**src/rtl/systolic_pkg.sv**
```systemverilog
// systolic_pkg: FSM state codes and width helpers shared by the systolic tile engine
package systolic_pkg;
    localparam logic [1:0] IDLE  = 2'd0;
    localparam logic [1:0] LOAD  = 2'd1;
    localparam logic [1:0] FLUSH = 2'd2;
    localparam logic [1:0] DRAIN = 2'd3;
    typedef logic [1:0] state_t;
    function automatic int acc_width(input int dw, input int kmax);
        return 2 * dw + $clog2(kmax) + 4;
    endfunction
    function automatic int kw_of(input int kmax);
        return (kmax < 1) ? 1 : $clog2(kmax + 1);
    endfunction
endpackage

```
**src/rtl/systolic_pe.sv**
```systemverilog
// systolic_pe: one MAC cell, passes a east and b south, accumulates a*b (saturating when SYSARR_SAT_EN is defined)
module systolic_pe
    import systolic_pkg::*;
#(
    parameter int DW = 8,
    parameter int AW = 28
) (
    input  logic          clk,
    input  logic          rst,
    input  logic          en,
    input  logic          clr,
    input  logic [DW-1:0] a_in,
    input  logic [DW-1:0] b_in,
    output logic [DW-1:0] a_out,
    output logic [DW-1:0] b_out,
    output logic [AW-1:0] acc
`ifdef SYSARR_SAT_EN
    ,
    output logic          sat
`endif
);
    logic [2*DW-1:0] prod;
    assign prod = a_in * b_in;
`ifdef SYSARR_SAT_EN
    logic [AW:0] sum;
    assign sum = {1'b0, acc} + {{(AW + 1 - 2 * DW){1'b0}}, prod};
`else
    logic [AW-1:0] sum;
    assign sum = acc + {{(AW - 2 * DW){1'b0}}, prod};
`endif
    // operand pass registers and accumulator; clear wins over accumulate, en low freezes the cell
    always_ff @(posedge clk or negedge rst) begin
        if (!rst) begin
            a_out <= '0;
            b_out <= '0;
            acc   <= '0;
`ifdef SYSARR_SAT_EN
            sat   <= 1'b0;
`endif
        end else begin
            if (en) begin
                a_out <= a_in;
                b_out <= b_in;
            end
`ifdef SYSARR_SAT_EN
            acc <= clr ? '0 : en ? (sum[AW] ? '1 : sum[AW-1:0]) : acc;
            sat <= clr ? 1'b0 : (sat | (en & sum[AW]));
`else
            acc <= clr ? '0 : en ? sum : acc;
`endif
        end
    end
endmodule

```
**src/rtl/systolic_tile_engine.sv**
```systemverilog
// systolic_tile_engine: NxN output-stationary MAC array with input skew, K sequencer and row drain; SYSARR_SAT_EN adds saturation and sat_flag
module systolic_tile_engine
    import systolic_pkg::*;
#(
    parameter int N    = 4,
    parameter int DW   = 8,
    parameter int KMAX = 256,
    localparam int AW  = acc_width(DW, KMAX),
    localparam int KW  = kw_of(KMAX),
    localparam int RW  = $clog2(N)
) (
    input  logic            clk,
    input  logic            rst,
    input  logic            start,
    input  logic            acc_clear,
    input  logic [KW-1:0]   k_len,
    input  logic            in_valid,
    output logic            in_ready,
    input  logic [N*DW-1:0] a_vec,
    input  logic [N*DW-1:0] b_vec,
    output logic            res_valid,
    input  logic            res_ready,
    output logic [N*AW-1:0] res_data,
    output logic [RW-1:0]   res_row,
    output logic            busy,
    output logic            done
`ifdef SYSARR_SAT_EN
    ,
    output logic            sat_flag
`endif
);
    localparam int FW = $clog2(2 * N);
    state_t state;
    logic [KW-1:0] k_q, k_cnt;
    logic [FW-1:0] f_cnt;
    logic [RW-1:0] row;
    logic take, en, clr;
    logic [N*DW-1:0] a_inj, b_inj;
    logic [DW-1:0] a_h [N][N+1];
    logic [DW-1:0] b_v [N+1][N];
    logic [AW-1:0] acc_w [N][N];
    logic [N-1:0] edge_unused;
    assign in_ready  = state == LOAD;
    assign take      = in_ready & in_valid;
    assign en        = state != DRAIN;
    assign clr       = (state == IDLE) & start & acc_clear;
    assign busy      = state != IDLE;
    assign res_valid = state == DRAIN;
    assign res_row   = row;
    assign done      = res_valid & res_ready & (row == RW'(N - 1));
    assign a_inj     = take ? a_vec : '0;
    assign b_inj     = take ? b_vec : '0;
`ifdef SYSARR_SAT_EN
    logic [N*N-1:0] sat_w;
    assign sat_flag = |sat_w;
`endif
    // sequencer: latch k_len, count accepted beats, fixed-length flush, then hand out rows
    always_ff @(posedge clk or negedge rst) begin
        if (!rst) begin
            state <= IDLE;
            k_q   <= '0;
            k_cnt <= '0;
            f_cnt <= '0;
            row   <= '0;
        end else begin
            case (state)
                IDLE: if (start) begin
                    k_q   <= k_len;
                    k_cnt <= '0;
                    f_cnt <= '0;
                    state <= (k_len == '0) ? FLUSH : LOAD;
                end
                LOAD: if (in_valid) begin
                    k_cnt <= k_cnt + KW'(1);
                    if (k_cnt + KW'(1) == k_q) state <= FLUSH;
                end
                FLUSH: begin
                    f_cnt <= f_cnt + FW'(1);
                    row   <= '0;
                    if (f_cnt == FW'(2 * N - 2)) state <= DRAIN;
                end
                default: if (res_ready) begin
                    row <= (row == RW'(N - 1)) ? '0 : row + RW'(1);
                    if (row == RW'(N - 1)) state <= IDLE;
                end
            endcase
        end
    end
    for (genvar r = 0; r < N; r++) begin : g_row
        if (r == 0) begin : g_d0
            assign a_h[0][0] = a_inj[0+:DW];
            assign b_v[0][0] = b_inj[0+:DW];
        end else begin : g_dly
            logic [DW-1:0] a_sr [r];
            logic [DW-1:0] b_sr [r];
            // lane r delay lines so row r and column r see beat k r cycles later
            always_ff @(posedge clk or negedge rst) begin
                if (!rst) begin
                    for (int i = 0; i < r; i++) begin
                        a_sr[i] <= '0;
                        b_sr[i] <= '0;
                    end
                end else if (en) begin
                    a_sr[0] <= a_inj[r*DW+:DW];
                    b_sr[0] <= b_inj[r*DW+:DW];
                    for (int i = 1; i < r; i++) begin
                        a_sr[i] <= a_sr[i-1];
                        b_sr[i] <= b_sr[i-1];
                    end
                end
            end
            assign a_h[r][0] = a_sr[r-1];
            assign b_v[0][r] = b_sr[r-1];
        end
        assign edge_unused[r] = ^{a_h[r][N], b_v[N][r]};
        assign res_data[r*AW+:AW] = acc_w[row][r];
        for (genvar c = 0; c < N; c++) begin : g_col
            systolic_pe #(.DW(DW), .AW(AW)) u_pe (
                .clk   (clk),
                .rst   (rst),
                .en    (en),
                .clr   (clr),
                .a_in  (a_h[r][c]),
                .b_in  (b_v[r][c]),
                .a_out (a_h[r][c+1]),
                .b_out (b_v[r+1][c]),
                .acc   (acc_w[r][c])
`ifdef SYSARR_SAT_EN
                ,
                .sat   (sat_w[r*N+c])
`endif
            );
        end
    end
endmodule

```
**config.mk**
```make
export PLATFORM = asap7
export DESIGN_NAME = systolic_tile_engine
export DESIGN_NICKNAME = d
export VERILOG_FILES = /design/src/rtl/systolic_pkg.sv /design/src/rtl/systolic_pe.sv /design/src/rtl/systolic_tile_engine.sv
export SDC_FILE = /design/constraint.sdc
export NUM_CORES = 2
export LEC_CHECK = 0
export ABC_AREA = 1
export BUFFER_PORTS_ARGS = -buffer_cell BUFx3_ASAP7_75t_R
export CORE_MARGIN = 1
export CORE_UTILIZATION = 64
export CORNER = BC
export CTS_CLUSTER_SIZE = 8
export DETAILED_ROUTE_END_ITERATION = 7
export PLACE_DENSITY = 0.83
export SLEW_MARGIN = 20
export SYNTH_ARGS = -nofsm -noshare
export SYNTH_HDL_FRONTEND = slang
export SYNTH_SLANG_ARGS = --single-unit
```
**constraint.sdc**
```tcl
# times in ps, capacitances in fF
create_clock -name clk -period 670 [get_ports clk]
set_input_delay 100.5 -clock clk [delete_from_list [all_inputs] [get_ports clk]]
set_output_delay 100.5 -clock clk [all_outputs]
set_load 10 [all_outputs]
```
# Yosys cells after proc, flatten, opt, wreduce, memory -nomap -nowiden
# Index checks and enable logic that the tools add are counted.
# word_totals
ff_bits,761
latch_bits,0
ramBits,0
romBits,0
out_inout_bits,118
word_cells,179
n_memories,0
# classes
n_addsub,19
n_mul,16
div,0
n_lt_le_gt_ge,1
eq_ne,11
shift,0
n_mux,53
n_bitwise,7
reduce_logical,15
# ops
operator,count
28-bit 2-to-1 mux,32
28-bit by 16-bit adder with 28-bit output,16
8-bit by 8-bit multiplier with 16-bit output,16
112-bit binary-select mux with 2-bit select,1
112-bit 2-to-1 mux,2
32-bit 2-to-1 mux,2
2-bit 2-to-1 mux,9
9-bit 2-to-1 mux,2
9-bit one-hot mux with 2 select lines,1
2-bit nonzero test,5
9-bit by 1-bit adder with 9-bit output (second input constant),1
9-bit equality test,1
9-bit logical NOT,1
2-bit inequality test (second input constant),4
4-bit nonzero test,2
2-bit equality test (second input constant),3
2-bit one-hot mux with 3 select lines,1
3-bit one-hot mux with 2 select lines,1
2-bit AND reduction,3
6-bit AND reduction,1
1-bit AND,5
2-bit one-hot mux with 2 select lines,1
3-bit by 1-bit adder with 3-bit output (second input constant),1
3-bit equality test (second input constant),1
other kinds (10),10

# Longest topological paths before layout
# depth
ltp_word,7
mapped_depth,26

# Hierarchy
# Synthesis repeated with hierarchy kept, for this count alone.
# hier_totals
hier_cells,10030
area_unflattened_um2,1243.062
# by_module_without_submodules
mod,n_inst,cells_per_inst,area_each_um2
systolic_pe (g_row[1].g_col[3].u_pe ...),9,558,68.876
systolic_pe (g_row[0].g_col[0].u_pe ...),5,582,71.092
systolic_tile_engine,1,967,128.887
systolic_pe (g_row[0].g_col[1].u_pe),1,566,69.430
systolic_pe (g_row[1].g_col[0].u_pe),1,565,69.401

# Worst setup path after synthesis
# OpenSTA, ideal clock, no wires.
# synth_timing
path_kind,input to register
start,in in_valid
end,reg g_row[0].g_col[0].u_pe.acc[20]
setup_time_ps,14.6
arrival_ps,605.7
required_time_ps,655.4
setup_slack_ps,49.7
path_stages,22
n_path_buf,3
cell_sequence,BUFx2 AND3x1 BUFx2 BUFx2 AND3x1 FAx1 INVx1 FAx1 FAx1 FAx1 NOR2x1 NOR2x1 AND2x2 AOI221x1 OA21x2 OAI21x1 OAI21x1 OAI21x1 AOI21x1 NOR2x2 NOR2x1 OA21x2
# synth_between
elab_chain_cells,6
# synth_rtl
item,line,rtl
start: declaration,systolic_tile_engine.sv:17,"input logic in_valid,"
1-bit AND (*),systolic_tile_engine.sv:44,assign take = in_ready & in_valid;
"32-bit 2-to-1 mux, on equally long branches","systolic_tile_engine.sv:51, systolic_tile_engine.sv:52",
8-bit by 8-bit multiplier with 16-bit output (*),systolic_pe.sv:23,assign prod = a_in * b_in;
28-bit by 16-bit adder with 28-bit output (*),systolic_pe.sv:29,"assign sum = acc + {{(AW - 2 * DW){1'b0}}, prod};"
28-bit 2-to-1 mux (*) (2 in a row),systolic_pe.sv:49,acc <= clr ? '0 : en ? sum : acc;
end signal: assignment,systolic_pe.sv:49,
end: declaration,systolic_pe.sv:16,output logic [AW-1:0] acc
# Mark *: on every way between the ends. The rest lies on a longest branch, timed or not. The select of a mux whose other input is x is not followed.
# A chain may end at the register's enable or synchronous reset.

# Worst setup path in the final report
# layout_timing
start,reg state[0]
end,reg g_row[0].g_col[0].u_pe.acc[21]
# layout_between
elab_chain_cells,7
# layout_rtl
item,line,rtl
start: declaration,systolic_tile_engine.sv:33,state_t state;
start signal: assignment,systolic_tile_engine.sv:71,state <= (k_len == '0) ? FLUSH : LOAD;
2-bit by 1-bit equality test with 1-bit output,systolic_tile_engine.sv:43,assign in_ready = state == LOAD;
1-bit AND,systolic_tile_engine.sv:44,
"32-bit 2-to-1 mux, on equally long branches","systolic_tile_engine.sv:51, systolic_tile_engine.sv:52",
8-bit by 8-bit multiplier with 16-bit output,systolic_pe.sv:23,
28-bit by 16-bit adder with 28-bit output,systolic_pe.sv:29,
28-bit 2-to-1 mux (2 in a row),systolic_pe.sv:49,
# Several ways; a longest one is shown, not always the timed one. The select of a mux whose other input is x is not followed.

==> results_dict.tcl <==
set metrics [dict create \
    numCtsBuffers 105 \
    synthTopCellsByArea "DFFASRHQNx1, FAx1, NOR2x1" \
    async_flop_share_pct 100 \
    pre_cts_ws_ps 15.0 \
    clock_latency_ps 92 \
    min_period_ps 633 \
    syn_area_mm2 0.00114 \
    cts_setup_buffers 0 \
    gp_congestion 0.638 \
    seq_area_um2 288 \
    setup_viol 0 \
    p_leak_nw 710 \
    grtUsageTotal_pct 16.5 \
    die_h_um 44.1 \
    gr-total-overflow 0 \
    dr.pass1.iters 7 \
    ys.flop_type "DFFASRHQNx1" \
    vias_per_cell 7.90 \
    power.density_mw_per_mm2 9850 \
    ys_ff_latch 761 \
    worst-path-max-fanout 12 \
    start_util_pct 64.6 \
    wire_per_inst_um 2.58 \
    fin_ws_ps 37.3 \
    rsz0062_at_grt "no" \
    diodes 0 \
    ys_warn_count 1 \
    tns_ps 0 \
    placed_cells 10300 \
    syn_inst 9338 \
    finalClockSkew_ps 11.4 \
    layout-drive-gt1-share_pct 19.2 \
    finalMaxSlewViolations 0 \
    max_freq_mhz 1580 \
    pin_count 197 \
    num-nets-final 10800 \
    status "finished, final reports clean" \
    cp-end-kind "flop" \
    ant_nets 0 \
    utilization_pct 68.4 \
    grt_max_degree 121 \
    first_global_vias 76100 \
    cts.clk_slew.worst_paths_ps 9 \
    relSlewSlack_pct 23.2 \
    n_fill_cell 8482 \
    io_buffers 196 \
    rows 155 \
    holdWs_ps 21.3 \
    syn2layout_area_growth_pct 5.99 \
    hp-class "in2reg" \
    dieArea_mm2 0.00195 \
    drc 0 \
    drv_cap 0 \
    ctsHoldBuffers 0 \
    drt_iter0_markers 2221 \
    final-instance-count-excl-fill 10400 \
    final_cell_mix "INVx1, NOR2x1, FAx1, DFFASRHQNx1, TIEHIx1" \
    vias 82100 \
    tightest_slew_ps 246 \
    min_period_over_period_pct 94.4 \
    hold_violations 0 \
    cts_max_level 3 \
    yosysTopAreaCellShare_pct 25.4 \
    path_class "reg2reg" \
    routed_wirelength_um 26900 \
    crit_required_ps 739 \
    clk_path_buf_depth 3 \
    multiInputGateArea_um2 729 \
    cts-root-buf "BUFx8" \
    r2r_setup_slack_ps 37 \
    synth_cell_types 48 \
    critPathArrivalTime_ps 702 \
    dp_hpwl_um 21100 \
    numClockSinks 761 \
    coreArea_mm2 0.00176 \
    die_w_um 44.1 \
    cts_tree "built" \
    final_common_cell "INVx1" \
    peakVddDrop_v 0.00491 \
    synth_area_leader_cell "DFFASRHQNx1" \
    grt_pass1_wl_um 41200 \
    syn_area_per_cell_um2 0.122 \
    ys_seq_area_share_pct 25.4 \
    start_kind "flop" \
    cts_resized 0 \
]
## metrics by stage
| step | cell area (um2) | power [mW] |
|---|---|---|
| 6_report | 1200 | 11.9 |
| 5_1_grt | 1200 | 12.2 |
| 4_1_cts | 1200 | 11.8 |
| 3_5_place_dp | 1170 | 9.59 |
| 3_3_place_gp | 1170 | 9.51 |
| 2_1_floorplan | 1170 | 8.56 |
## final cells by class
| cell class | count | area share [%] |
|---|---|---|
| multi-input cells | 6202 | 60.5 |
| clock buffers | 107 | 2.72 |
| repair buffers | 258 | 2.04 |
| well taps | 388 | 0.939 |
| flip-flops and latches | 761 | 23.9 |
| clock inverters | 7 | 0.125 |
| inverters | 1909 | 6.96 |
| tie cells | 761 | 2.76 |
## kinds of logic (layout without fill, tap and decap cells)
kind of cell	after synthesis	after routing	synth area share, %
other cells	1	761	0.00385
simple gates	2927	2927	23.2
buf+inv	2374	2281	10.5
flops	761	761	25.4
fa+ha+maj	809	809	14.3
xor+xnor	651	651	9.18
compound gates	1815	1815	17.5
## synthesized netlist by cell type (4+ instances only)
| master | number |
|---|---|
| OR3x1 | 11 |
| AND2x2 | 415 |
| OAI21x1 | 209 |
| BUFx6f | 4 |
| AO22x1 | 26 |
| BUFx3 | 32 |
| OA211x2 | 22 |
| AOI221x1 | 4 |
| OR5x1 | 14 |
| NOR3x1 | 30 |
| MAJx2 | 42 |
| INVx2 | 11 |
| FAx1 | 767 |
| XOR2x2 | 553 |
| INVx1 | 1897 |
| AND5x1 | 12 |
| NAND2x1 | 753 |
| AOI211x1 | 5 |
| BUFx2 | 413 |
| AOI22x1 | 21 |
| AOI21x1 | 195 |
| NOR2x2 | 18 |
| DFFASRHQNx1 | 761 |
| XNOR2x2 | 98 |
| OR2x2 | 84 |
| NOR2x1 | 1308 |
| OA21x2 | 273 |
| OR4x1 | 27 |
| BUFx4f | 10 |
| AND3x1 | 181 |
| AO221x1 | 117 |
| AND4x1 | 26 |
| AO21x1 | 560 |
| OAI22x1 | 65 |
| NAND2x2 | 11 |
| NAND3x1 | 32 |
| AO32x1 | 316 |
## critical path, cell delays in order, from the launching register on
cell,delay [ps]
DFFASRHQNx1,75
INVx5,16
AND3x1,45
BUFx3,29
AND3x1,25
FAx1,34
INVx1,15
FAx1,51
FAx1,60
FAx1,59
XOR2x2,37
AND2x2,18
AOI221x1,12
OA21x2,20
OAI21x1,14
OAI21x1,17
OAI21x1,19
AOI21x1,20
OAI21x1,14
NAND2x1,9
AOI21x1,13
## metal layers
layer / global-route usage, % / vias up / routed length (um)
M3: 35.8 / 7379 / 14100
M1: - / 28000 / -
M7: 0 / - / 0
M6: 0 / 0 / 6
M4: 4.89 / 657 / 4520
M2: 36.2 / 46100 / 7280
M5: 3.65 / 6 / 949
## state kept, by name (all words and copies together) (netlist names), 3 cells and up
register and flops:
g_row.g_col.u_pe.acc 448, g_row.g_col.u_pe.a_out 96, g_row.g_col.u_pe.b_out 96, g_row.g_dly.a_sr 32, g_row.g_dly.b_sr 32, a_h 16, b_v 16, k_cnt 9
k_q 9, f_cnt 3
## worst paths after layout
path                       depth (start not counted)                                         end                                      start
hold reg to reg                                    1   g_row[1].g_col[0].u_pe.acc[2]$_DFFE_PN0P_  g_row[1].g_col[0].u_pe.acc[2]$_DFFE_PN0P_
min in group asynchronous                          1                        k_cnt[4]$_DFFE_PN0P_                                        rst
setup reg to reg                                  20  g_row[0].g_col[0].u_pe.acc[21]$_DFFE_PN0P_                       state[0]$_DFFE_PN0P_
setup / recovery                                  20  g_row[0].g_col[0].u_pe.acc[21]$_DFFE_PN0P_                       state[0]$_DFFE_PN0P_
hold / removal                                     2                          k_q[6]$_DFFE_PN0P_                                   k_len[6]
max in group asynchronous                          2   g_row[3].g_col[2].u_pe.acc[3]$_DFFE_PN0P_                                        rst
## report_power, final
group	internal (mW)	switching (mW)	total [mW]
Clock	1.41	0.805	2.22
Sequential	1.89	0.877	2.77
Combinational	2.67	4.22	6.88
Total	5.97	5.90	11.9
No activity file was read; power rests on OpenSTA's default activity.
